`src/rtl/systolic_seq_ctrl.sv`:
```
// Sequencer for the N x N systolic GEMM array: skewed operand feed, then partial-sum drain. done is k_len+2N cycles after start is accepted.
// hold is sampled at each edge. While hold is high the next step is presented with its enables low, and the step is repeated once hold drops.
module systolic_seq_ctrl #(
    parameter int N  = 4,
    parameter int KW = 8
) (
    input  logic                 clk,
    input  logic                 reset_n,
    input  logic                 start,
    input  logic [KW-1:0]        k_len,
    input  logic                 hold,
    output logic                 busy,
    output logic                 done,
    output logic                 pe_en,
    output logic [KW:0]          feed_cnt,
    output logic [N-1:0]         lane_valid,
    output logic                 res_valid,
    output logic [$clog2(N)-1:0] res_row
);

    localparam int CW = KW + 1;
    localparam int RW = $clog2(N);

    typedef enum logic [1:0] {
        IDLE  = 2'd0,
        FEED  = 2'd1,
        DRAIN = 2'd2,
        DONE  = 2'd3
    } state_t;

    state_t          state_q, state_d;
    logic [KW-1:0]   k_q, k_d;
    logic [CW-1:0]   feed_q, feed_d;
    logic [RW-1:0]   row_q, row_d;
    logic            busy_q, busy_d;
    logic            done_q, done_d;
    logic            pe_en_q, pe_en_d;
    logic [N-1:0]    lane_q, lane_d;
    logic            res_valid_q, res_valid_d;
    logic            act_d;
    logic [CW-1:0]   last_feed;

    assign last_feed = {1'b0, k_q} + CW'(N - 2);

    // pe_en_q marks that the presented step really executed. A stalled step is not advanced past.
    always_comb begin
        state_d = state_q;
        k_d     = k_q;
        feed_d  = feed_q;
        row_d   = row_q;
        act_d   = 1'b0;
        case (state_q)
            IDLE: begin
                if (start) begin
                    k_d    = k_len;
                    feed_d = '0;
                    row_d  = '0;
                    if (k_len != '0) begin
                        state_d = FEED;
                        act_d   = !hold;
                    end else begin
                        state_d = DONE;
                    end
                end
            end
            FEED: begin
                if (pe_en_q) begin
                    if (feed_q == last_feed) begin
                        state_d = DRAIN;
                        row_d   = '0;
                    end else begin
                        feed_d = feed_q + 1'b1;
                    end
                end
                act_d = !hold;
            end
            DRAIN: begin
                if (pe_en_q && (row_q == RW'(N - 1))) begin
                    state_d = DONE;
                end else begin
                    if (pe_en_q) begin
                        row_d = row_q + 1'b1;
                    end
                    act_d = !hold;
                end
            end
            DONE: begin
                state_d = IDLE;
            end
            default: begin
                state_d = IDLE;
            end
        endcase

        busy_d      = (state_d != IDLE);
        done_d      = (state_d == DONE);
        pe_en_d     = act_d;
        res_valid_d = act_d && (state_d == DRAIN);
        lane_d      = '0;
        for (int i = 0; i < N; i++) begin
            lane_d[i] = act_d && (state_d == FEED) && (feed_d >= CW'(i))
                        && ((feed_d - CW'(i)) < {1'b0, k_d});
        end
    end

    always_ff @(posedge clk or negedge reset_n) begin
        if (!reset_n) begin
            state_q     <= IDLE;
            k_q         <= '0;
            feed_q      <= '0;
            row_q       <= '0;
            busy_q      <= 1'b0;
            done_q      <= 1'b0;
            pe_en_q     <= 1'b0;
            lane_q      <= '0;
            res_valid_q <= 1'b0;
        end else begin
            state_q     <= state_d;
            k_q         <= k_d;
            feed_q      <= feed_d;
            row_q       <= row_d;
            busy_q      <= busy_d;
            done_q      <= done_d;
            pe_en_q     <= pe_en_d;
            lane_q      <= lane_d;
            res_valid_q <= res_valid_d;
        end
    end

    assign busy       = busy_q;
    assign done       = done_q;
    assign pe_en      = pe_en_q;
    assign feed_cnt   = feed_q;
    assign lane_valid = lane_q;
    assign res_valid  = res_valid_q;
    assign res_row    = row_q;

endmodule

```
`config.mk`:
```
export PLATFORM = ihp-sg13g2
export DESIGN_NAME = systolic_seq_ctrl
export DESIGN_NICKNAME = d
export VERILOG_FILES = /design/src/rtl/systolic_seq_ctrl.sv
export SDC_FILE = /design/constraint.sdc
export NUM_CORES = 1
export LEC_CHECK = 0
export BUFFER_PORTS_ARGS = -buffer_cell sg13g2_buf_2
export CAP_MARGIN = 20
export CELL_PAD_IN_SITES_DETAIL_PLACEMENT = 1
export CELL_PAD_IN_SITES_GLOBAL_PLACEMENT = 1
export CORE_ASPECT_RATIO = 0.7
export CORE_MARGIN = 25
export CORE_UTILIZATION = 40
export CTS_CLUSTER_DIAMETER = 100
export DETAILED_ROUTE_END_ITERATION = 7
export PLACE_DENSITY = 0.77
export SYNTH_ARGS = -nofsm -noshare
export SYNTH_HDL_FRONTEND = slang
export SYNTH_SLANG_ARGS = --single-unit
```
`constraint.sdc`:
```
create_clock -name clk -period 3 [get_ports clk]
set_input_delay 0.3 -clock clk [delete_from_list [all_inputs] [get_ports clk]]
set_output_delay 0.3 -clock clk [all_outputs]
set_load 0.005 [all_outputs]
```
**After elaboration in Yosys (flattened, before gate mapping)**

Cells that the tools add are included.

- Add/sub/neg operators: 6
- Magnitude comparators: 7
- Eq/ne operators: 13
- Muxes and demuxes: 22
- Reduce and logical (&&, ||, !) cells: 16

Operators by type and width:

| operator | count |
|---|---|
| 9-bit by 8-bit < comparator with 1-bit output | 4 |
| 9-bit 2-to-1 mux | 3 |
| 2-bit 2-to-1 mux | 10 |
| 9-bit by 2-bit >= comparator with 1-bit output, second input constant | 2 |
| 9-bit case mux with 2 select lines | 1 |
| 9-bit by 2-bit subtractor with 9-bit output, second input constant | 2 |
| 8-bit 2-to-1 mux | 2 |
| 2-bit == test, second input constant | 5 |
| 1-bit logical AND | 10 |
| 2-bit != test, second input constant | 5 |
| 8-bit by 2-bit adder with 9-bit output, second input constant | 1 |
| 9-bit by 1-bit adder with 9-bit output, second input constant | 1 |
| 9-bit == test | 1 |
| 9-bit by 1-bit >= comparator with 1-bit output, second input constant | 1 |
| 9-bit by 1-bit subtractor with 9-bit output, second input constant | 1 |
| 2-bit case mux with 4 select lines | 1 |
| 8-bit nonzero test | 1 |
| 2-bit case mux with 3 select lines | 1 |
| 6-bit AND reduction | 1 |
| 2-bit by 1-bit == test with 1-bit output, second input constant | 2 |
| 1-bit 2-to-1 mux | 3 |
| 1-bit case mux with 3 select lines | 1 |
| 3-bit nonzero test | 1 |
| 2-bit by 1-bit adder with 2-bit output, second input constant | 1 |
| 3 further kinds | 3 |

- Flip-flop bits (word level): 29
- Bits of input ports: 12
- Output and inout bits: 19
- Word-level logic and storage cells: 73

**Depth between registers and ports, before layout**

Gate-level depths: netlist of run 1.

- Depth in word-level cells: 9
- Gate-level depth with buffers: 16
- Mapped depth without buffers: 14

**Least setup slack after synthesis of run 1**

OpenSTA, ideal clock, no wires.

- Path kind: register -> register
- Start: register k_q[2]
- End: register lane_q[3], in the netlist lane_valid[3]
- Setup time: 0.116 ns
- Arrival: 2.218 ns
- Required time: 2.884 ns
- Slack: 0.666 ns
- Cell stages (with the launch flop): 15
- Path buffers: 1
- Period minus slack after synthesis: 2.334 ns
- Cell sequence: dfrbpq_1 -> nand4_1 -> nor2_1 -> mux2_1 -> a221oi_1 -> buf_2 -> nor4_1 -> a221oi_1 -> nand4_1 -> nor2_2 -> mux2_1 -> nor2_1 -> o21ai_1 -> a221oi_1 -> or2_1

- Word-level cells in the longest chain between the ends: 9
- Elaborated cells on any way between the ends: 17
- Those cells by class: add/sub (2); order compare (2); eq/ne (2); mux (8); reduce/logical (3)

RTL lines:

| element | line | text |
|---|---|---|
| from (decl) | 32 | `logic [KW-1:0] k_q, k_d;` |
| from (signal assigned) | 119 | `k_q <= k_d;` |
| parallel branches: the longest is 8 deep, another holds 8-bit by 2-bit adder with 9-bit output | -- |  |
| 1-bit logical AND * | 102 | `&& ((feed_d - CW'(i)) < {1'b0, k_d});` |
| via lane_d[3] | 38 | `logic [N-1:0] lane_q, lane_d;` |
| to (signal assigned) | 125 | `lane_q <= lane_d;` |
| to (decl) | 38 |  |

Mark *: on every way through the listed nets, which the timed path passes.
A chain may end at the register's enable or synchronous reset.

**Worst setup path in the final report of run 1**

- Start: register k_q[2]
- End: register lane_q[2], in the netlist lane_valid[2]

The elaborated chain is that of the path after synthesis.

==> results of run 1 <==
-- metal layers --
metal   vias to the layer above  part of all wire, %  global-route usage [%]
Metal1                     1402                    -                       -
Metal2                     1303                   50                    15.7
Metal3                       50                   47                    11.2
Metal4                        0                  2.3                       0
Metal5                        -                    0                       0
-- cell type report --
type,instances,share of cell area [%]
multi-input combinational,284,55.6
sequential,29,28.1
clock buffer,9,2.58
inverter,28,3.05
timing repair buffer,64,10.4
clock inverter,3,0.322
-- worst min path at each step --
stage | startpoint | to | slack [ps] | cells past startpoint
final | hold | pe_en | 220 | 2
after global routing | hold | pe_en | 190 | 2
after CTS | hold | pe_en | 200 | 2
after detailed placement | state_q[0] | busy | 310 | 1
after global placement | state_q[0] | busy | 290 | 1
after floorplan | res_row[1] | res_row[1] | 310 | 2
-- what timing repair did --
action	CTS	global route
gates resized for setup	0	2
endpoints found under the setup margin	0	4
setup buffers	0	7
-- metrics by stage --
| stage | power [mW] | cell area, um2 |
|---|---|---|
| floorplan | 1.74 | 4520 |
| global placement | 2.09 | 4860 |
| detailed placement | 2.13 | 4860 |
| CTS | 2.36 | 5000 |
| global route | 2.59 | 5060 |
| finish | 2.37 | 5060 |
-- cell usage after synthesis --
| cell | instances |
|---|---|
| buf_1 | 11 |
| nand3b_1 | 3 |
| buf_8 | 1 |
| and2_1 | 10 |
| nor2b_1 | 10 |
| or4_1 | 4 |
| nor2_2 | 1 |
| xnor2_1 | 13 |
| nand2b_1 | 9 |
| nor2_1 | 50 |
| mux2_1 | 10 |
| and3_1 | 3 |
| nand4_1 | 6 |
| xor2_1 | 3 |
| or2_1 | 6 |
| a21oi_1 | 26 |
| nor3_1 | 13 |
| nand3_1 | 16 |
| inv_1 | 27 |
| dfrbpq_1 | 29 |
| a22oi_1 | 8 |
| a21o_1 | 6 |
| buf_2 | 1 |
| or3_1 | 1 |
| o21ai_1 | 34 |
| and4_1 | 1 |
| nand2_1 | 26 |
| buf_4 | 1 |
| nor4_1 | 11 |
| a221oi_1 | 14 |
| inv_2 | 1 |
-- worst max-delay path, cell delays in order, from the launching register on --
cell and delay [ps]:
dfrbpq_1 250, nand4_1 190, nor2_2 100, mux2_1 180, a221oi_1 120, buf_2 120, buf_2 120, buf_1 110
o21ai_1 130, nand4_1 70, buf_2 100, o21ai_1 50, a221oi_1 330, a21oi_1 150, o21ai_1 120, a221oi_1 160
a221oi_1 190, a221oi_1 100
-- cell families (layout without fill, tap and decap cells) --
logic type	Yosys count	in the layout	share of synthesized area [%]
AO/OA/AOI/OAI	88	88	20.2
multiplexers	10	10	4.02
flip-flops	29	29	31.5
AND/OR/NAND/NOR	170	170	33.0
XOR/XNOR	16	16	5.14
buffers and inverters	42	104	6.23
-- power groups by stage --
stage                     sequential [mW]  clock (mW)  combinational, mW
final                               0.761       0.215               1.40
after global routing                0.776       0.235               1.58
after CTS                           0.762       0.219               1.38
after detailed placement            0.769           0               1.37
after global placement              0.762           0               1.33
after floorplan                     0.744           0              0.996
-- flip-flops by register name, summed over array words and instances (netlist names) --
| register | cells |
|---|---|
| feed_cnt | 9 |
| state_q | 2 |
| res_row | 2 |
| busy | 1 |
| done | 1 |
| k_q | 8 |
| res_valid | 1 |
| pe_en | 1 |
| lane_valid | 4 |
==> results.cfg, run 1 <==
[run_status]
status = completed

[synthesis]
yosys-top-cells-area = dfrbpq_1 31%, nor2_1 8.0%, o21ai_1 6.8%
yosys_register_bits = 29
yosysWarnings = 1
avgSynthCellArea_um2 = 12.7
syn_inst = 355
synth_area_leader_cell = dfrbpq_1
syn-num-nets = 367
syn_area_mm2 = 0.00452
synth_cell_types = 31
seq_area_frac_synth_pct = 31.5
yosysTopAreaCellShare_pct = 31.5

[power_and_ir_drop]
p_int_mw = 1.33
p_switching_mw = 1.04
p_per_area_mw_per_mm2 = 469
p_seq_share_pct = 32.1
combPwrFrac_pct = 58.9
swShare_pct = 43.8
irDropWorstVdd_v = 0.00571
p_leak_nw = 342
power_frac_clock_pct = 9.1

[route]
ant_nets = 0
vias = 2755
wl_per_cell_um = 28.0
drt_iter0_markers = 205
finalWirelength_mm = 11.7
drcViolationCount = 0
drt_first_pass_iters = 4
avgViaCountPerCell = 6.61
drt-metal2-wl_mm = 5.90
metal4WireLength_um = 267
wl_metal3_mm = 5.52

[timing]
fmax_mhz = 366
slew_viol_final = 0
drv_fanout = 0
min_period_ps = 2740
setup-violations-final = 0
timing.final.ws_setup_ps = 265
period_share_pct = 91.2
whs_ps = 215
max_slew_margin_pct = 84.3
final-hold-violation-count = 0
tns_ps = 0
fin_skew_ps = 8.04
rsz0062_at_grt = false
worst_pin_slew_ps = 393

[setup_path]
required_ps = 3100
r2r-end = lane_valid[2]
reg2reg_from = k_q[2]
cp_max_fo = 8
reg2regPathDepth = 17
critPathLaunch = k_q[2]
arrival_ps = 2830
rrSetupSlack_ps = 260
endpoint = lane_valid[2]
cp-end-kind = flip-flop
start_kind = flip-flop
crit_type = reg -> reg

[clock_network]
clkSinkCount = 29
clk_path_buf_depth = 2
h-tree-depth = 3
clkSlewWorstSetupHoldPaths_ps = 40
root_buffer = buf_4
clkLatencyLatePin_ps = 230
cts_buffers = 9
cts_tree = built
cts_hold_buf = 0

[grt]
grt_pass1_wl_mm = 18.8
grt.total_usage_pct = 6.60
grt.overflow.total = 0
grt_max_degree = 9
grt_pass1_vias = 2908
antenna_found_initial = 0

[place]
placedCellCount = 398
io_buffers = 30
place_hpwl_mm = 9.40
place.gp.congestion = 0.506
place_worst_setup_slack_ps = 73.3

[layout]
fin_util_pct = 46.1
drive_above_1_share_pct = 10.8
final_cell_mix = 49 x nor2_1, 34 x o21ai_1, 33 x buf_2, 31 x buf_1, 30 x inv_1
fin_cells = 417
fill_cells = 843
multi_input_area_mm2 = 0.00282
syn_to_final_growth_pct = 12.1
seqCellArea_mm2 = 0.00142
num_antenna_cells = 0
mostFrequentLayoutCell = nor2_1
nets = 428

[floorplan]
taps = 0
io_pins = 31
rows = 23
fp.coreArea_mm2 = 0.0110
start_util_pct = 41.1
die_area_mm2 = 0.0246
die_height_um = 139
fp.dieW_um = 177

[hold_path]
hp-class = in -> reg

[flow_run]
maxCapViolCount = 0
Power figures use the tool's default switching activity.
==> run 2: changes to the inputs <==
Settings changed: CORE_UTILIZATION 40 to 46, PLACE_DENSITY 0.77 to 0.86.
==> run 2 against run 1 <==
Hold slack better by 12 ps; clock power hardly changed; register-to-register slack worse by 60 ps; total power is 0.88% higher; fmax is 2.2% lower; clock skew is 1.3 ps lower; setup slack worse by 63 ps; cell count is 0.72% lower; critical endpoint unchanged.
==> results.cfg, run 2 (synthesis results as in run 1) <==
[run_status]
status = completed

[setup_path]
cp-end-kind = flip-flop
cp_num_buf_inv = 3
cpMostUsedCell = a221oi_1
critPathLaunch = k_q[2]
crit_type = reg -> reg
path_cells = nand4_1, nor2_1, mux2_1, a221oi_1, buf_2, buf_2, nand3b_1, and2_1, inv_1, a221oi_1, a221oi_1, nor3_1, nor3_1, a221oi_1, a221oi_1, a221oi_1
critical_path.max_stage_delay_ps = 260
start_kind = flip-flop
rrSetupSlack_ps = 200
required_ps = 3090
path_depth = 16
r2r-end = lane_valid[2]
arrival_ps = 2890
reg2reg_from = k_q[2]
cp_slowest_cell = a221oi_1
endpoint = lane_valid[2]
cp_max_fo = 7
reg2regPathDepth = 16
critPathTopFamily = compound AO/OA/AOI/OAI gates

[timing]
fin_skew_ps = 6.75
worst_pin_slew_ps = 423
fmax_mhz = 357
setup-violations-final = 0
tns_ps = 0
min_period_ps = 2800
final-hold-violation-count = 0
timing.final.ws_setup_ps = 202
period_share_pct = 93.3
max_slew_margin_pct = 83.1
rsz0062_at_grt = false
drv_fanout = 0
slew_viol_final = 0

[place]
placedCellCount = 398
place_hpwl_mm = 9.85
place.gp.congestion = 0.509
place_worst_setup_slack_ps = 141
io_buffers = 30

[grt]
antenna_found_initial = 0
grt_max_degree = 9
grt.overflow.total = 0
grt_pass1_wl_mm = 19.1
grt_pass1_vias = 2935
grt.total_usage_pct = 7.44

[layout]
drive_above_1_share_pct = 10.9
syn_to_final_growth_pct = 11.6
fin_cells = 414
largest_register_ffs = 9
num_antenna_cells = 0
nets = 425
final_cell_mix = 50 x nor2_1, 34 x o21ai_1, 34 x buf_2, 30 x inv_1, 29 x dfrbpq_1
mostFrequentLayoutCell = nor2_1

[floorplan]
rows = 21
fp.coreArea_mm2 = 0.00934
die_height_um = 133
die_area_mm2 = 0.0224
start_util_pct = 48.4
io_pins = 31
fp.dieW_um = 168
taps = 0

[power_and_ir_drop]
p_per_area_mw_per_mm2 = 475
p_leak_nw = 243
irDropWorstVdd_v = 0.00667

[clock_network]
clk_path_buf_depth = 2
cts_hold_buf = 0
root_buffer = buf_4
clkSinkCount = 29
cts_buffers = 9
cts_tree = built
h-tree-depth = 3
clkLatencyLatePin_ps = 230
clkSlewWorstSetupHoldPaths_ps = 40

[route]
vias = 2771
drt_first_pass_iters = 4
ant_nets = 0
finalWirelength_mm = 12.0
wl_per_cell_um = 29.1
drcViolationCount = 0
drt_iter0_markers = 162
avgViaCountPerCell = 6.69

[hold_path]
holdPathStages = 2
hp-class = in -> reg

[flow_run]
maxCapViolCount = 0
## run 2: what timing repair did
item	in CTS	in global routing
setup endpoints to repair	0	4
setup buffers	0	4
gates resized for setup	0	2
## run 2: cell type report
cell class,instances,area [um2]
clock inverters,3,16.3
clock buffers,9,131
inverters,28,154
multi-input cells,284,2810
flip-flops and latches,29,1420
repair buffers,61,504
fillers,710,4290
## run 2: worst min-delay path by stage
| stage | start | endpoint | slack, ps |
|---|---|---|---|
| 2_1_floorplan | res_row[1] | res_row[1] | 310 |
| 3_3_place_gp | state_q[0] | busy | 290 |
| 3_5_place_dp | state_q[0] | busy | 290 |
| 4_1_cts | hold | pe_en | 220 |
| 5_1_grt | hold | pe_en | 210 |
| 6_report | hold | pe_en | 230 |
## run 2: metal layers
layer,global-route usage [%],vias up,part of all wire (%),wire length [um]
Metal2,18.2,1327,52,6250
Metal3,12.2,47,46,5540
Metal4,0,0,2.0,242
Metal1,-,1397,-,-
Metal5,0,-,0,0
## run 2: per-stage QoR
stage | area, um2 | power [mW] | hold WS [ps] | util, %
2_1_floorplan | 4520 | 1.74 | 306 | -
3_3_place_gp | 4860 | 2.08 | 285 | 52.1
3_5_place_dp | 4860 | 2.14 | 292 | 52.1
4_1_cts | 5010 | 2.36 | 218 | 53.6
5_1_grt | 5040 | 2.59 | 213 | 54.0
6_report | 5040 | 2.40 | 227 | 54.0
## run 2: power breakdown
part | total, mW | internal (mW) | switching [mW]
clock network | 0.214 | 0.112 | 0.102
registers | 0.759 | 0.684 | 0.0752
logic | 1.42 | 0.538 | 0.884
total | 2.40 | 1.33 | 1.06
==> run 3: changes to the inputs <==
Settings changed: CORE_UTILIZATION 46 to 47, CTS_BUF_LIST from default to sg13g2_buf_4 sg13g2_buf_8, PLACE_DENSITY 0.86 to 0.88.
==> run 3 against run 2 <==
Non-clock buffer count fell by 2; count of clock-buffer cells in the layout did not move; clock power about the same; sequential share of layout area is 0.071 points higher; cell area down 0.25%; largest power group unchanged.
==> results.cfg, run 3 (synthesis results as in run 1) <==
[layout]
nets = 423
finalInstanceArea_mm2 = 0.00503
drive_above_1_share_pct = 11.2
syn_to_final_growth_pct = 11.3
final_cell_mix = 50 x nor2_1, 35 x buf_2, 34 x o21ai_1, 30 x inv_1, 29 x dfrbpq_1
fin_cells = 412
fin_util_pct = 54.3
mostFrequentLayoutCell = nor2_1
largest_register_ffs = 9
num_antenna_cells = 0

[setup_path]
cp-end-kind = flip-flop
reg2reg_from = k_q[2]
cp_slowest_cell = dfrbpq_1
cpMostUsedCell = a221oi_1
critPathLaunch = k_q[2]
critical_path.max_stage_delay_ps = 260
start_kind = flip-flop
path_cells = nand4_1, nor2_1, mux2_1, a221oi_1, buf_2, or3_1, and2_1, inv_2, o21ai_1, a221oi_1, buf_2, a21oi_1, o21ai_1, a221oi_1, a221oi_1, a221oi_1
arrival_ps = 2910
crit_type = reg -> reg
cp_max_fo = 7
required_ps = 3090

[clock_network]
clkSlewWorstSetupHoldPaths_ps = 40
root_buffer = buf_4
clkSinkCount = 29
clkLatencyLatePin_ps = 220
cts_hold_buf = 0
clk_path_buf_depth = 2
cts_buffers = 9
h-tree-depth = 3
cts_tree = built

[timing]
min_period_ps = 2820
final-hold-violation-count = 0
fmax_mhz = 355
setup-violations-final = 0
worst_pin_slew_ps = 463
drv_fanout = 0
max_slew_margin_pct = 81.5
slew_viol_final = 0
whs_ps = 220
fin_skew_ps = 6.70
tns_ps = 0
timing.final.ws_setup_ps = 183
period_share_pct = 93.9

[route]
routed.top_layer = Metal4
avgViaCountPerCell = 6.72
finalWirelength_mm = 11.9
wl_per_cell_um = 28.9
drt-metal2-wl_mm = 6.19
metal4WireLength_um = 286
ant_nets = 0
drt_first_pass_iters = 4
vias = 2769
drcViolationCount = 0
wl_metal3_mm = 5.44
drt_iter0_markers = 187

[power_and_ir_drop]
p_per_area_mw_per_mm2 = 478
power_mw = 2.40
p_leak_nw = 238
combPwrFrac_pct = 59.6
p_switching_mw = 1.06
p_int_mw = 1.34
p_seq_share_pct = 31.5
irDropWorstVdd_v = 0.00411
swShare_pct = 44.3
power_frac_clock_pct = 8.9

[grt]
antenna_found_initial = 0
grt_max_degree = 9
grt_pass1_wl_mm = 18.7
grt_pass1_vias = 2834
grt.overflow.total = 0
grt.total_usage_pct = 7.24

[floorplan]
die_area_mm2 = 0.0221
rows = 21
io_pins = 31
start_util_pct = 48.8
fp.dieW_um = 167
taps = 0
die_height_um = 132
fp.coreArea_mm2 = 0.00926

[hold_path]
hp-class = in -> reg
hold_path.startpoint = hold

[place]
placed_cell_area_mm2 = 0.00482
place_worst_setup_slack_ps = 132
place.gp.congestion = 0.515
place_hpwl_mm = 9.30
io_buffers = 30
placedCellCount = 393

[run_status]
status = completed

[flow_run]
maxCapViolCount = 0
run 3: power groups by stage:
stage               Sequential [mW]  Combinational, mW  Clock (mW)
floorplan                     0.744              0.996           0
global placement              0.760               1.30           0
detailed placement            0.762               1.36           0
CTS                           0.757               1.38       0.216
global route                  0.769               1.59       0.236
finish                        0.758               1.43       0.213
run 3: layer usage:
metal | GRT usage [%] | up-vias
Metal1 | - | 1388
Metal2 | 17.4 | 1313
Metal3 | 12.1 | 68
Metal4 | 0 | 0
Metal5 | 0 | -
run 3: timing repair:
item	in CTS	in global routing
setup endpoints to repair	0	3
setup buffers	0	7
gates resized for setup	0	1
run 3: area by class of cell:
class                      instances  area, um2
clock buffer                       9        131
clock inverter                     3       16.3
fill                             710       4230
inverter                          28        154
multi-input combinational        284       2810
sequential                        29       1420
timing repair buffer              59        492
run 3: worst max-delay path, delay by kind of cell (launching register included):
kind / cells / cell delay, ps
AO/OA/AOI/OAI: 8 / 1180
AND/OR/NAND/NOR: 4 / 670
buffers and inverters: 3 / 400
flip-flops: 1 / 260
multiplexers: 1 / 190
run 3: path summary, 6_finish.rpt:
path / cells past startpoint / slack, ps / endpoint
min in group asynchronous: 1 / 350 / lane_valid[0]
worst max register to register: 16 / 180 / lane_valid[2]
worst min register to register: 1 / 310 / busy
max in group asynchronous: 3 / 2100 / feed_cnt[0]
worst max-delay path: 16 / 180 / lane_valid[2]
worst min-delay path: 2 / 220 / pe_en
